$ cat src/rtl/flash_boot_loader.sv
// flash_boot_loader: copies LEN_BYTES from QSPI flash into memory as little-endian 32-bit words.
// Memory backpressure pauses the flash stream, which restarts at the next unread byte.
module flash_boot_loader #(
    parameter logic [23:0] FLASH_BASE = 24'h100000,
    parameter int unsigned LEN_BYTES  = 4096,
    parameter logic [31:0] MEM_BASE   = 32'h00000000
) (
    input  logic        clk,
    input  logic        rst_n,
    input  logic        flash_setup_done,
    input  logic        flash_data_ready,
    input  logic [7:0]  flash_data,
    output logic [23:0] flash_addr,
    output logic        flash_do_read,
    output logic        mem_valid,
    input  logic        mem_ready,
    output logic [31:0] mem_addr,
    output logic [31:0] mem_wdata,
    output logic [3:0]  mem_wstrb,
    output logic        busy,
    output logic        done
);
    localparam logic [2:0] WAIT_SETUP = 3'd0;
    localparam logic [2:0] READ       = 3'd1;
    localparam logic [2:0] PAUSE      = 3'd2;
    localparam logic [2:0] FLUSH      = 3'd3;
    localparam logic [2:0] DONE       = 3'd4;

    logic [2:0]  state, state_nxt;
    logic [23:0] rd_cnt;
    logic [1:0]  pk_cnt;
    logic [31:0] pack;
    logic        slot_free, take, last, load_full, load_part;

    assign slot_free = !mem_valid || mem_ready;
    assign take      = state == READ && flash_data_ready && (pk_cnt != 2'd3 || slot_free);
    assign last      = ({1'b0, rd_cnt} + 25'd1) == 25'(LEN_BYTES);
    assign load_full = take && pk_cnt == 2'd3;
    assign load_part = state == FLUSH && pk_cnt != 2'd0 && slot_free;

    always_comb begin
        state_nxt = state;
        case (state)
            WAIT_SETUP: state_nxt = flash_setup_done ? READ : WAIT_SETUP;
            READ:       state_nxt = (take && last) ? FLUSH : (flash_data_ready && !take) ? PAUSE : READ;
            PAUSE:      state_nxt = slot_free ? READ : PAUSE;
            FLUSH:      state_nxt = (pk_cnt == 2'd0 && !mem_valid) ? DONE : FLUSH;
            default:    state_nxt = DONE;
        endcase
    end

    always_ff @(posedge clk or negedge rst_n) begin
        if (!rst_n) begin
            state         <= WAIT_SETUP;
            flash_do_read <= 1'b0;
            flash_addr    <= FLASH_BASE;
            mem_valid     <= 1'b0;
            mem_addr      <= MEM_BASE;
            mem_wdata     <= '0;
            mem_wstrb     <= '0;
            busy          <= 1'b0;
            done          <= 1'b0;
            rd_cnt        <= '0;
            pk_cnt        <= '0;
            pack          <= '0;
        end else begin
            state         <= state_nxt;
            flash_do_read <= state_nxt == READ;
            busy          <= state_nxt == READ || state_nxt == PAUSE || state_nxt == FLUSH;
            done          <= state_nxt == DONE;
            // the start address is frozen for the whole flash transaction
            if (state != READ || state_nxt != READ)
                flash_addr <= FLASH_BASE + rd_cnt;
            if (take) begin
                rd_cnt                     <= rd_cnt + 24'd1;
                pk_cnt                     <= pk_cnt + 2'd1;
                pack[{pk_cnt, 3'b000} +: 8] <= flash_data;
            end
            if (mem_valid && mem_ready) begin
                mem_valid <= 1'b0;
                mem_addr  <= mem_addr + 32'd4;
            end
            // pack is cleared on every emit so a partial word is zero-padded
            if (load_full) begin
                mem_valid <= 1'b1;
                mem_wdata <= {flash_data, pack[23:0]};
                mem_wstrb <= 4'hF;
                pack      <= '0;
            end
            if (load_part) begin
                mem_valid <= 1'b1;
                mem_wdata <= pack;
                mem_wstrb <= 4'((5'd1 << pk_cnt) - 5'd1);
                pk_cnt    <= '0;
                pack      <= '0;
            end
        end
    end
endmodule

$ cat config.mk
export PLATFORM = ihp-sg13g2
export DESIGN_NAME = flash_boot_loader
export DESIGN_NICKNAME = d
export VERILOG_FILES = /design/src/rtl/flash_boot_loader.sv
export SDC_FILE = /design/constraint.sdc
export NUM_CORES = 1
export LEC_CHECK = 0
export BUFFER_PORTS_ARGS = -buffer_cell sg13g2_buf_2
export CAP_MARGIN = 20
export CORE_MARGIN = 17
export CORE_UTILIZATION = 55
export CTS_BUF_LIST = sg13g2_buf_16
export CTS_CLUSTER_SIZE = 7
export DETAILED_ROUTE_END_ITERATION = 10
export PLACE_DENSITY = 0.8
export SLEW_MARGIN = 10
export SYNTH_ARGS = -nofsm -noshare
export SYNTH_HDL_FRONTEND = slang
export SYNTH_SLANG_ARGS = --single-unit
export TNS_END_PERCENT = 20
$ cat constraint.sdc
create_clock -name clk -period 3.39 [get_ports clk]
set_input_delay 0.339 -clock clk [delete_from_list [all_inputs] [get_ports clk]]
set_output_delay 0.339 -clock clk [all_outputs]
set_load 0.1 [all_outputs]
# Word level (Yosys, flattened, before mapping)

Index checks and enable logic that the tools add are counted.

Add/subtract/negate cells: 7
Equal/unequal tests: 12
Shift operators: 3
Multiplexer cells: 19
Reduce and logical (&&, ||, !) cells: 23

Operator list:

| cell                     | count |
|---|---|
| $mux W32                 | 5 |
| $add A32 B3 Y32 const B  | 1 |
| $bwmux W32               | 1 |
| $shift A8 B7 Y32 const A | 1 |
| $shiftx A8 B7 Y32        | 1 |
| $add A24 B1 Y25 const B  | 1 |
| $eq A25 B13 Y1 const B   | 1 |
| $add A21 B24 Y24 const A | 1 |
| $add A24 B1 Y24 const B  | 1 |
| $eq A3 B2 Y1 const B     | 4 |
| $pmux W3 S4              | 1 |
| $mux W2                  | 5 |
| $logic_and A1 B1 Y1      | 9 |
| $mux W4                  | 2 |
| $neg A5 Y7               | 1 |
| $eq A3 B1 Y1 const B     | 2 |
| $ne A3 B1 Y1 const B     | 2 |
| $reduce_bool A2 Y1       | 3 |
| $reduce_bool A3 Y1       | 2 |
| $logic_or A1 B1 Y1       | 5 |
| $mux W1                  | 4 |
| $shl A1 B2 Y4 const A    | 1 |
| $sub A4 B1 Y4 const B    | 1 |
| $eq A3 B3 Y1 const B     | 1 |
| 7 further kinds          | 8 |

Register bits after elaboration: 157
Input bits: 13
Output and inout bits: 96
Word-level logic and storage cells: 76

# Longest topological paths before layout

Gate-level depths: netlist of the first run.

Depth in word-level cells: 12
Depth in mapped cells: 9
Mapped depth without buffers: 5

# Worst setup path after synthesis of the first run

No wires, ideal clock.

Path type: reg2reg
From: reg mem_valid
To: reg mem_addr[26]
Library setup time: 0.138 ns
Arrival: 1.697 ns
Data required time: 3.252 ns
Slack: 1.555 ns
Stages on the path, launching flop included: 7
Buffers on the path: 1
Clock period less this slack: 1.835 ns
Cells stage by stage: dfrbpq_1 -> nand4_1 -> nor4_2 -> and4_1 -> buf_8 -> nand4_1 -> xnor2_1

Cells in the longest elaborated chain, start to end: 1

Ends and longest elaborated chain:

| item                   | line | source |
|---|---|---|
| from (decl)            | 15   | `output logic mem_valid,` |
| from (signal assigned) | 57   | `mem_valid <= 1'b0;` |
| from (signal assigned) | 80   | `mem_valid <= 1'b0;` |
| from (signal assigned) | 85   | `mem_valid <= 1'b1;` |
| $logic_and A1 B1 Y1    | 79   | `if (mem_valid && mem_ready) begin` |
| to (signal assigned)   | 81   | `mem_addr <= mem_addr + 32'd4;` |
| to (decl)              | 17   | `output logic [31:0] mem_addr,` |

Every way passes these cells.
A chain may end at the register's enable or synchronous reset.

# Worst setup path after layout of the first run

From: reg rd_cnt[0]
To: reg flash_addr[4]

Cells in the longest elaborated chain, start to end: 7
Elaborated cells on any way between the ends: 8
Those cells by class: 2 x add/sub; 2 x eq/ne; 2 x mux; 2 x reduce/logical

Ends and longest elaborated chain:

| item                   | line | source |
|---|---|---|
| from (decl)            | 30   | `logic [23:0] rd_cnt;` |
| from (signal assigned) | 75   | `rd_cnt <= rd_cnt + 24'd1;` |
| $add A24 B1 Y25        | 37   | `assign last = ({1'b0, rd_cnt} + 25'd1) == 25'(LEN_BYTES);` |
| $eq A25 B13 Y1         | 37   |  |
| $logic_and A1 B1 Y1    | 45   | `READ: state_nxt = (take && last) ? FLUSH : (flash_data_ready && !take) ? PAUSE : READ;` |
| $mux W2                | 45   |  |
| $pmux W3 S4            | 43   | `case (state)` |
| $ne A3 B1 Y1           | 72   | `if (state != READ \|\| state_nxt != READ)` |
| $logic_or A1 B1 Y1     | 72   |  |
| to (signal assigned)   | 73   | `flash_addr <= FLASH_BASE + rd_cnt;` |
| to (decl)              | 13   | `output logic [23:0] flash_addr,` |

Several ways; a longest one is shown, not always the timed one.

==> results.md, run 1 <==
* Synth warn at 1
* Ports at 109
* Cell family with most CP delay: simple AND/OR/NAND/NOR gates
* Drt first pass iters at 4
* Slew margin rel. at 83.8%
* Worst hold slack at 0.274 ns
* Synthesized area per cell at 20.6 µm²
* CTS H-tree lvls at 5
* Setup bufs post-CTS at 0
* Wl on Metal2 at 12,600 µm
* Sum Neg Setup Slack at 0 ns
* Critical R2R Capture: flash_addr[4]
* CTS tree: done
* Worst-Margin Slew at between 0.4 and 0.5 ns
* Clk pin slew, worst setup/hold paths at 0.02 ns
* CP Launch Type: register
* Crit path buf inv count at 2
* CP Capture Type: register
* Later-pin clock latency in the skew report at 0.29 ns
* Worst setup margin at around 1.5 ns
* CP max FO at 8
* Skew final at 0.00983 ns
* Vias post-DR at approximately 4,900
* Placer Congestion at 0.496
* Max Cap Viol at 0
* Worst Reg2Reg Path Length in Cells at 7
* Fmax at 525 MHz
* Max-fanout violation count at 1
* Post_cts resized at 0
* CP max-delay cell: nand4_1
* CTS Buf Count at 49
* Nets at around 770
* Final Hold Fails at 0
* Total wire length at 22,700 µm
* Most used cell, CP: buf_1
* Routed length on Metal3 at around 9500 µm
* # setup viols final at 0
* Worst stage delay on the critical path at 0.29 ns
* Die Span Y at 183 µm
* Hold buffer count at CTS at 0
* Commonest non-fill, non-tap cell in the layout: dfrbpq_1
* Critical Path RT at 3.55 ns
* CTS root buffer: buf_16
* Final Cycle Share at 56.1%
* Total gr overflow at 0
* Clk sinks at 154
* RSZ-0062 raised after global routing: false
* Starting Density at 57.1%
* IO Port Bufs at 106
* Crit path kind: reg -> reg
* WHS Path Cells at 1
* Initial antenna violation count at 0
* Yosys cell types at 28
* Yosys reg bits at 154
* Crit path time final at 1.90 ns
* Static Leak at 517 nW
* Max VDD drop at 0.00903 V
* Routed vias/inst at roughly 6.4
* Global Route Usage Sum at 9.21%
* Worst Hold Path EP: pack[31]
* HP Start: pack[31]
* Clk buf depth at 3
* Critical path arrival at between 2 and 2.5 ns
* Pins over their slew limit at 0
* Placed Area at 13,200 µm²
* Hold WC Path Type: reg -> reg
* Core area at roughly 21,000 µm²
* Metal4 routed WL at 572 µm
* Failing checks: max-fanout violations
* Post-route cell area at 15,400 µm²
* R2r startpoint: rd_cnt[0]
* Global-route wire length before repair at 35,400 µm
* Layout area overhead at 26.8%
* Largest net degree at the start of global routing at 17
* FP Rows at 38
* Mapped Area at 12,200 µm²
* Worst-path cell chain: nand4_1 -> or3_1 -> nor4_1 -> nor2_1 -> buf_1 -> buf_1 -> mux2_1
* Status: finished with violations
* Power density of the placed cells at 510 nW/µm²
* # diodes at 0
* Pre-CTS setup slack at between 1 and 1.5 ns
* Register area share after synthesis at 62.0%
* Post-DP HPWL at 16,000 µm
* N_taps at 0
* Post-detailed-route DRC marker count at 0
* R2R Setup Slk at 1.49 ns
* CP startpoint: rd_cnt[0]
* Highest metal used: Metal4
* Syn Inst Count at 591
* Vias in the first global route at 5,057
* Die ar. at 33,400 µm²
* Share of cells above drive strength 1 at 20.7%
* Most frequent cells in the layout: 154 x dfrbpq_1, 106 x buf_2, 55 x nand2_1
* Post-DRT Antenna Nets at 0
* DR iter-0 viols at roughly 330
* Die width at 183 µm
* Routed length per instance at 29.6 µm
* Fillers at approximately 830
area by class of cell:
type	instances	area [µm²]	share of cell area (%)
clock buffers	49	2220	14.4
clock inverters	6	32.7	0.212
inverters	21	114	0.741
multi-input cells	374	4140	26.9
flip-flops and latches	154	7540	48.9
tie cells	2	14.5	0.0941
repair buffers	159	1350	8.73
kinds of logic after synthesis:
logic type | synth area share [%]
AOI/OAI and AO/OA | 5.08
xor gates and xnor gates | 7.04
buffers and inverters | 3.83
DFF | 62.0
muxes | 6.86
other | 0.0597
and+or+nand+nor | 15.1
report_power, final:
| part | switching, W | internal, W |
|---|---|---|
| logic | 0.00130 | 0.000489 |
| clock network | 0.000731 | 0.00210 |
| registers | 0.000202 | 0.00305 |
metal layers:
metal   vias up  GRT usage (%)
Metal4        0          0.107
Metal3      100           13.6
Metal5        -              0
Metal2     2327           24.4
Metal1     2477              -
sequential cells by signal, summed over array words and instances (netlist names):
name / flops
pk_cnt: 2
busy: 1
state: 2
pack: 32
mem_wstrb: 4
done: 1
flash_do_read: 1
rd_cnt: 24
mem_addr: 30
mem_valid: 1
flash_addr: 24
mem_wdata: 32
Yosys cell counts (all sizes together):
| cell type | number | share of area (%) |
|---|---|---|
| nand4 | 25 | 2.2 |
| dfrbpq | 154 | 62 |
| buf | 41 | 2.9 |
| nand2 | 55 | 3.3 |
| nand3 | 29 | 2.2 |
| or3 | 2 | 0.21 |
| or2 | 5 | 0.39 |
| and2 | 32 | 2.4 |
| nor4 | 8 | 0.90 |
| nand2b | 6 | 0.45 |
| nor2 | 18 | 1.1 |
| a21oi | 28 | 2.1 |
| inv | 21 | 0.94 |
| nor3 | 6 | 0.45 |
| xnor2 | 46 | 5.5 |
| tielo | 1 | 0.060 |
| xor2 | 13 | 1.6 |
| o21ai | 27 | 2.0 |
| nor2b | 10 | 0.75 |
| a22oi | 11 | 0.98 |
| and3 | 2 | 0.21 |
| mux2 | 46 | 6.9 |
| and4 | 5 | 0.60 |
how the worst max path moves through the flow:
stage | end | slack, ns | cells past startpoint
2_1_floorplan | mem_addr[26] | 1.56 | 6
3_3_place_gp | flash_addr[5] | 1.50 | 8
4_1_cts | flash_addr[11] | 1.50 | 7
3_5_place_dp | flash_addr[4] | 1.45 | 8
6_report | flash_addr[4] | 1.49 | 7
5_1_grt | flash_addr[4] | 1.35 | 7
stage by stage:
step / instances / utilization, % / power, W
2_1_floorplan: 592 / - / 0.00464
3_3_place_gp: 710 / 61.8 / 0.00498
3_5_place_dp: 710 / 61.8 / 0.00503
4_1_cts: 765 / 72.4 / 0.00789
5_1_grt: 765 / 72.4 / 0.00810
6_report: 765 / 72.4 / 0.00786
(Power assumes the default switching activity.)
==> inputs of run 2 (changes only) <==
--- a/config.mk
+++ b/config.mk
@@ -5,6 +5,7 @@
 export SDC_FILE = /design/constraint.sdc
 export NUM_CORES = 1
 export LEC_CHECK = 0
+export ABC_AREA = 1
 export BUFFER_PORTS_ARGS = -buffer_cell sg13g2_buf_2
 export CAP_MARGIN = 20
 export CORE_MARGIN = 17
==> constraint.sdc (replaced) <==
create_clock -name clk -period 1.9 [get_ports clk]
set_input_delay 0.19 -clock clk [delete_from_list [all_inputs] [get_ports clk]]
set_output_delay 0.19 -clock clk [all_outputs]
set_load 0.1 [all_outputs]
==> run 2 against run 1 <==
The flow finishes with violations (max-fanout violations, negative setup slack). Clock-buffer cell count did not move. Highest routed layer is now Metal5. Critical path depth up 11. Design area increased by 6.1%. Setup slack got worse by 1.5 ns. Combinational power up 130%.
==> results.md, run 2 <==
* FP Rows at 38 (unchanged)
* Largest registers: mem_wdata: 32 flops, pack: 32 flops, mem_addr: 30 flops
* R2R Setup Slk at -0.05 ns (-1.54 ns)
* Final Cycle Share at 103% (+46 points)
* Skew final at 0.00642 ns (-0.00341 ns)
* Later-pin clock latency in the skew report at 0.29 ns (about the same)
* Syn Inst Count at 690 (+17%)
* Post-detailed-route DRC marker count at 0 (unchanged)
* Routed vias/inst at 5.94 (-7.3%)
* Synthesized area per cell at 17.7 µm² (-14%)
* Count leader, synth: dfrbpq_1
* Primary FF master, synth: dfrbpq_1
* IO Port Bufs at 106 (unchanged)
* CP max FO at 6 (-2)
* CP Launch Type: register
* RSZ-0062 raised after global routing: true
* Final Hold Fails at 0 (unchanged)
* Starting Density at 57.2% (+0.14 points)
* Pre-CTS setup slack at -0.158 ns (-1.61 ns)
* CP Capture Type: register
* CTS Buf Count at 49 (unchanged)
* Clk buf depth at 3 (unchanged)
* Post-DP HPWL at 17,100 µm (+6.9%)
* Layout area overhead at 33.8%
* Yosys reg bits at 154 (unchanged)
* Power density of the placed cells at 941 nW/µm² (+85%)
* Yosys top cell area share at 61.7% (-0.35 points)
* Status: finished with violations
* N_taps at 0 (unchanged)
* Vias in the first global route at 5,702 (+13%)
* Max VDD drop at 0.00809 V (-10%)
* Global Route Usage Sum at 9.85% (+0.63 points)
* Slew margin rel. at 87.0% (+3.2 points)
* Synth area leader: dfrbpq_1
* Share of cells above drive strength 1 at 30.4% (+9.8 points)
* Clk pin slew, worst setup/hold paths at 0.02 ns (about the same)
* Synth warn at 1 (unchanged)
* Global-route wire length before repair at 38,300 µm (+8.3%)
* Fillers at 782 (-5.4%)
* Core area at 21,400 µm² (+0.32%)
* Multi-input combinational cell area at 4140 µm² (about the same)
* Critical R2R Capture: flash_addr[23]
* DR iter-0 viols at 467 (+41%)
* Total gr overflow at 0 (unchanged)
* Yosys cell types at 29 (+3.6%)
* Nets at 948 (+22%)
* CP startpoint: rd_cnt[1]
* Top cells by count, synth: 154 x dfrbpq_1, 87 x nand2_1, 83 x nor2_1
* Static Leak at 474 nW (-8.3%)
* Critical path endpoint: flash_addr[23]
* Failing checks: max-fanout violations, negative setup slack
* Post-DRT Antenna Nets at 0 (unchanged)
* Most frequent cells in the layout: 130 x dfrbpq_1, 115 x buf_2, 97 x buf_1
* Worst setup margin at -0.0502 ns (-1.54 ns)
* Die width at 183 µm (+0.23%)
* Hold buffer count at CTS at 0 (unchanged)
* Worst hold slack at 0.119 ns (-0.155 ns)
* Hold WC Path Type: in -> reg
* Critical path arrival at 2.12 ns (+0.05 ns)
* Max Cap Viol at 0 (unchanged)
* CTS tree: done
* Largest net degree at the start of global routing at 17 (unchanged)
* # diodes at 0 (unchanged)
* Initial antenna violation count at 0 (unchanged)
* Worst-Margin Slew at 0.326 ns (-0.0790 ns)
* Crit path kind: reg -> reg
* Die ar. at 33,500 µm² (+0.46%)
* Worst Reg2Reg Path Length in Cells at 18 (+11)
* Placer Congestion at 0.523 (+5.4%)
* Mapped Area at 12,200 µm² (+0.57%)
* Clk sinks at 154 (unchanged)
* Crit path time final at 1.95 ns (+0.0469 ns)
* Pins over their slew limit at 0 (unchanged)
* Max-fanout violation count at 1 (unchanged)
* Die Span Y at 183 µm (+0.23%)
* Reg area at 7590 µm² (+0.58%)
* Total wire length at 24,800 µm (+9.5%)
* Drt first pass iters at 5 (+1)
* Vias post-DR at 5,583 (+14%)
* Ports at 109 (unchanged)
* # setup viols final at 4 (+4)
* Critical Path RT at 2.07 ns (-1.48 ns)
* Register area share after synthesis at 61.7% (-0.35 points)
* CTS H-tree lvls at 5 (unchanged)
* Commonest non-fill, non-tap cell in the layout: dfrbpq_1
* R2r startpoint: rd_cnt[1]
* Main area contributors after synthesis: dfrbpq_1 62%, nand2_1 5.2%, nor2_1 4.9%, a21oi_1 4.2%, inv_1 3.6%
* Fmax at 513 MHz (-2.4%)
* CTS root buffer: buf_16
* Routed length per instance at 26.4 µm (-11%)
-- run 2: cell types whose count changed after synthesis, sizes merged, moves of 18 or more --
cell	change
nor2	+69
nand2	+67
inv	+61
mux2	-41
a21oi	+29
and2	-28
xnor2	-18
-- run 2: stage by stage --
step           setup TNS, ns  cells  util, %  cell area [µm²]  power (W)
3_3_place_gp               0    859     64.1            13700     0.0101
6_report              -0.137    940     76.6            16400     0.0154
2_1_floorplan       -0.00239    691        -            12300    0.00923
5_1_grt                -3.22    940     76.6            16400     0.0159
4_1_cts                    0    935     75.6            16200     0.0153
3_5_place_dp           -2.23    859     64.1            13700     0.0102
-- run 2: where the power goes --
group / switching, W / total (W) / internal [W]
Clock: 0.00131 / 0.00505 / 0.00374
Combinational: 0.00317 / 0.00410 / 0.000932
Sequential: 0.000400 / 0.00625 / 0.00585
Total: 0.00488 / 0.0154 / 0.0105
-- run 2: per-layer routing --
metal / part of all wire, % / track usage (%) / wire length (µm) / vias up
Metal2: 54 / 25.6 / 13400 / 2554
Metal3: 41 / 14.5 / 10100 / 204
Metal5: 0.052 / 0 / 13 / -
Metal1: - / - / - / 2819
Metal4: 5.3 / 0.586 / 1320 / 6
-- run 2: kinds of logic (layout without fill, tap and decap cells) --
| logic type | Yosys count | after routing | share of synthesized area, % |
|---|---|---|---|
| AO/OA/AOI/OAI | 92 | 92 | 6.84 |
| AND/OR/NAND/NOR | 289 | 289 | 20.1 |
| other | 1 | 2 | 0.0593 |
| flip-flops | 154 | 154 | 61.7 |
| multiplexers | 5 | 5 | 0.742 |
| XOR/XNOR | 40 | 40 | 4.75 |
| buffers and inverters | 109 | 358 | 5.83 |
-- run 2: worst min-delay path by stage --
stage	startpoint	to	slack [ns]	cells after the start
after global routing	flash_data[6]	pack[6]	0.1	3
after detailed placement	pack[31]	pack[31]	0.27	2
final	flash_data[1]	pack[1]	0.12	3
after floorplan	pack[25]	pack[25]	0.25	2
after global placement	pack[28]	pack[28]	0.26	2
after CTS	flash_data[1]	pack[1]	0.1	3
-- run 2: critical path, cell delays in order, from the launching register on --
cell	delay [ns]
dfrbpq_2	0.19
nand2_2	0.07
nor2_2	0.06
nand3_1	0.09
buf_4	0.10
buf_1	0.07
buf_1	0.08
nor2_1	0.12
nand4_1	0.17
a21oi_1	0.11
nand3_1	0.13
nor2_2	0.10
a21oi_2	0.07
nand4_1	0.05
buf_4	0.13
buf_1	0.10
buf_1	0.09
nand2_1	0.05
nand2_1	0.04
-- run 2: timing repair --
action	CTS	global route
setup endpoints to repair	25	77
gates resized for setup	11	40
setup buffers	20	9
pin swaps	4	10
-- run 2: area by class of cell --
type,instances,share of cell area (%)
clock inverter,7,0.233
timing repair buffer,220,11.6
inverter,82,2.83
clock buffer,49,13.6
multi-input combinational,426,25.3
sequential,154,46.4
tie,2,0.0887
==> inputs of run 3 (changes only) <==
--- a/config.mk
+++ b/config.mk
@@ -14,6 +14,7 @@
 export CTS_CLUSTER_SIZE = 7
 export DETAILED_ROUTE_END_ITERATION = 10
 export PLACE_DENSITY = 0.8
+export SKIP_CTS_REPAIR_TIMING = 1
 export SLEW_MARGIN = 10
 export SYNTH_ARGS = -nofsm -noshare
 export SYNTH_HDL_FRONTEND = slang
==> run 3 against run 2 <==
The flow still finishes with violations (max-fanout violations, negative setup slack). Highest routed layer is now Metal4. Critical path depth down 1. Largest cell class unchanged. Final cell count down 1.2%. Sequential share of layout area down 0.12 points. Critical endpoint is now flash_addr[14]. Total power up 0.23%. Clock skew down 0.0028 ns. Wire length down 0.88%. Core utilization up 0.20 points. Sequential cell count unchanged.
==> results.md, run 3 (synthesis results as in run 2) <==
* Status: finished with violations
* Failing checks: max-fanout violations, negative setup slack
* Vias post-DR at 5,448 (-2.4%)
* WHS Path Cells at 3 (unchanged)
* CP Launch Type: register
* IO Port Bufs at 106 (unchanged)
* Post-route cell area at 16,400 µm² (+0.25%)
* Worst-Margin Slew at 0.321 ns (-0.00471 ns)
* DR iter-0 viols at 411 (-12%)
* Total gr overflow at 0 (unchanged)
* Power density of the placed cells at 941 nW/µm² (about the same)
* Share of cells above drive strength 1 at 31.3% (+0.90 points)
* CTS tree: done
* CTS Buf Count at 49 (unchanged)
* Die Span Y at 183 µm (unchanged)
* Largest registers: mem_wdata: 32 flops, pack: 32 flops, mem_addr: 30 flops
* Vias in the first global route at 5,584 (-2.1%)
* Clock power frac at 32.7% (about the same)
* CTS root buffer: buf_16
* Post-DP HPWL at 17,100 µm (unchanged)
* Slew margin rel. at 87.2% (+0.19 points)
* Max VDD drop at 0.00773 V (-4.5%)
* Max-fanout violation count at 1 (unchanged)
* Reg power frac at 40.5% (about the same)
* RSZ-0062 raised after global routing: true
* CP startpoint: rd_cnt[1]
* Global-route wire length before repair at 37,400 µm (-2.3%)
* Int Pwr at 0.0106 W (+0.28%)
* Sw Share at 31.7% (-0.037 points)
* Logic pwr share at 26.7% (about the same)
* Max Cap Viol at 0 (unchanged)
* Ports at 109 (unchanged)
* Starting Density at 57.2% (unchanged)
* Fillers at 773 (-1.2%)
* HP Start: flash_data[5]
* Total wire length at 24,600 µm (-0.88%)
* CP max FO at 8 (+2)
* Psw at 0.00489 W (+0.11%)
* Worst setup margin at -0.0633 ns (-0.0131 ns)
* Fmax at 509 MHz (-0.67%)
* Die width at 183 µm (unchanged)
* Drt first pass iters at 4 (-1)
* Pins over their slew limit at 0 (unchanged)
* Sum Neg Setup Slack at -1.17 ns (-1.03 ns)
* Hold WC Path Type: in -> reg
* # diodes at 0 (unchanged)
* Commonest non-fill, non-tap cell in the layout: dfrbpq_1
* Crit path kind: reg -> reg
* Die ar. at 33,500 µm² (unchanged)
* N_taps at 0 (unchanged)
* Global Route Usage Sum at 9.64% (-0.21 points)
* R2r startpoint: rd_cnt[1]
* Placed Area at 13,700 µm² (unchanged)
* Clk pin slew, worst setup/hold paths at 0.02 ns (about the same)
* Core area at 21,400 µm² (unchanged)
* Most frequent cells in the layout: 130 x dfrbpq_1, 112 x buf_2, 88 x buf_1
* Final Hold Fails at 0 (unchanged)
* Final Cycle Share at 103% (+0.69 points)
* Static Leak at 475 nW (+0.24%)
* Largest net degree at the start of global routing at 17 (unchanged)
* Pre-CTS setup slack at -0.158 ns (unchanged)
* Worst Reg2Reg Path Length in Cells at 17 (-1)
* Crit path time final at 1.96 ns (+0.0131 ns)
* Post-detailed-route DRC marker count at 0 (unchanged)
* Routed length per instance at 26.5 µm (+0.30%)
* Later-pin clock latency in the skew report at 0.29 ns (about the same)
* Routed vias/inst at 5.86 (-1.3%)
* Initial antenna violation count at 0 (unchanged)
* Clk buf depth at 3 (unchanged)
* Nets at 937 (-1.2%)
* Critical Path RT at 2.07 ns (about the same)
* FP Rows at 38 (unchanged)
* CTS H-tree lvls at 5 (unchanged)
* Critical path arrival at 2.13 ns (about the same)
* Placer Congestion at 0.523 (unchanged)
* Layout area overhead at 34.1%
* Clk sinks at 154 (unchanged)
* Skew final at 0.00360 ns (-0.00282 ns)
* Post-DRT Antenna Nets at 0 (unchanged)
* # setup viols final at 24 (+20)
* CP Capture Type: register
[run 3: changes by cell type in the layout (fill, tap and decap cells not counted), moves of 2 or more]
| cell | previous run | this run |
|---|---|---|
| buf_4 | 4 | 1 |
| buf_16 | 49 | 52 |
| nand2_1 | 68 | 56 |
| buf_1 | 97 | 88 |
| nor3_1 | 3 | 5 |
| nand2_2 | 54 | 66 |
| buf_2 | 115 | 112 |
| nor3_2 | 5 | 3 |
[run 3: metrics by stage]
stage          hold slack (ns)  total power, W  std cells  utilization, %
2_1_floorplan            0.254         0.00923        691               -
3_3_place_gp             0.265          0.0101        859            64.1
3_5_place_dp             0.269          0.0102        859            64.1
4_1_cts                 0.0984          0.0153        915            74.7
5_1_grt                 0.0910          0.0159        929            76.8
6_report                 0.114          0.0154        929            76.8
[run 3: critical path, stage by stage, from the launching register on]
cell and delay (ns):
dfrbpq_2 0.19, nand2_2 0.07, nor2_2 0.06, nand3_1 0.10
buf_4 0.10, nor3_2 0.16, nand4_1 0.19, buf_1 0.13
nor3_1 0.12, nor2_1 0.08, nand2_1 0.05, nor2b_2 0.05
a21oi_2 0.08, nand4_1 0.14, buf_8 0.14, buf_2 0.09
nand2_1 0.04, nand2_2 0.05
[run 3: routing by layer]
metal   part of all wire, %  vias up  routed length, µm  track usage (%)
Metal1                    -     2808                  -                -
Metal2                   55     2478              13600             25.0
Metal3                   41      162              10000             14.3
Metal4                  4.1        0               1020            0.493
Metal5                    0        -                  0                0
[run 3: final timing paths]
| kind | end | slack (ns) |
|---|---|---|
| worst max-delay path | flash_addr[14] | -0.06 |
| worst min-delay path | pack[5] | 0.11 |
| worst max register to register | flash_addr[14] | -0.06 |
| worst min register to register | pack[31] | 0.27 |
| max in group asynchronous | flash_addr[1] | 1.04 |
| min in group asynchronous | mem_wdata[20] | 0.17 |
[run 3: power groups by stage]
| stage | logic (W) | clock network, W | registers [W] |
|---|---|---|---|
| floorplan | 0.00112 | 0 | 0.00812 |
| global placement | 0.00389 | 0 | 0.00621 |
| detailed placement | 0.00397 | 0 | 0.00625 |
| CTS | 0.00402 | 0.00506 | 0.00624 |
| global route | 0.00437 | 0.00522 | 0.00634 |
| finish | 0.00413 | 0.00505 | 0.00626 |
[run 3: cell type report]
type / instances / area (µm²) / share of cell area [%]
sequential: 154 / 7590 / 46.2
tie: 2 / 14.5 / 0.0885
clock buffer: 49 / 2220 / 13.5
clock inverter: 7 / 38.1 / 0.232
timing repair buffer: 209 / 1920 / 11.7
inverter: 82 / 461 / 2.81
multi-input combinational: 426 / 4160 / 25.4
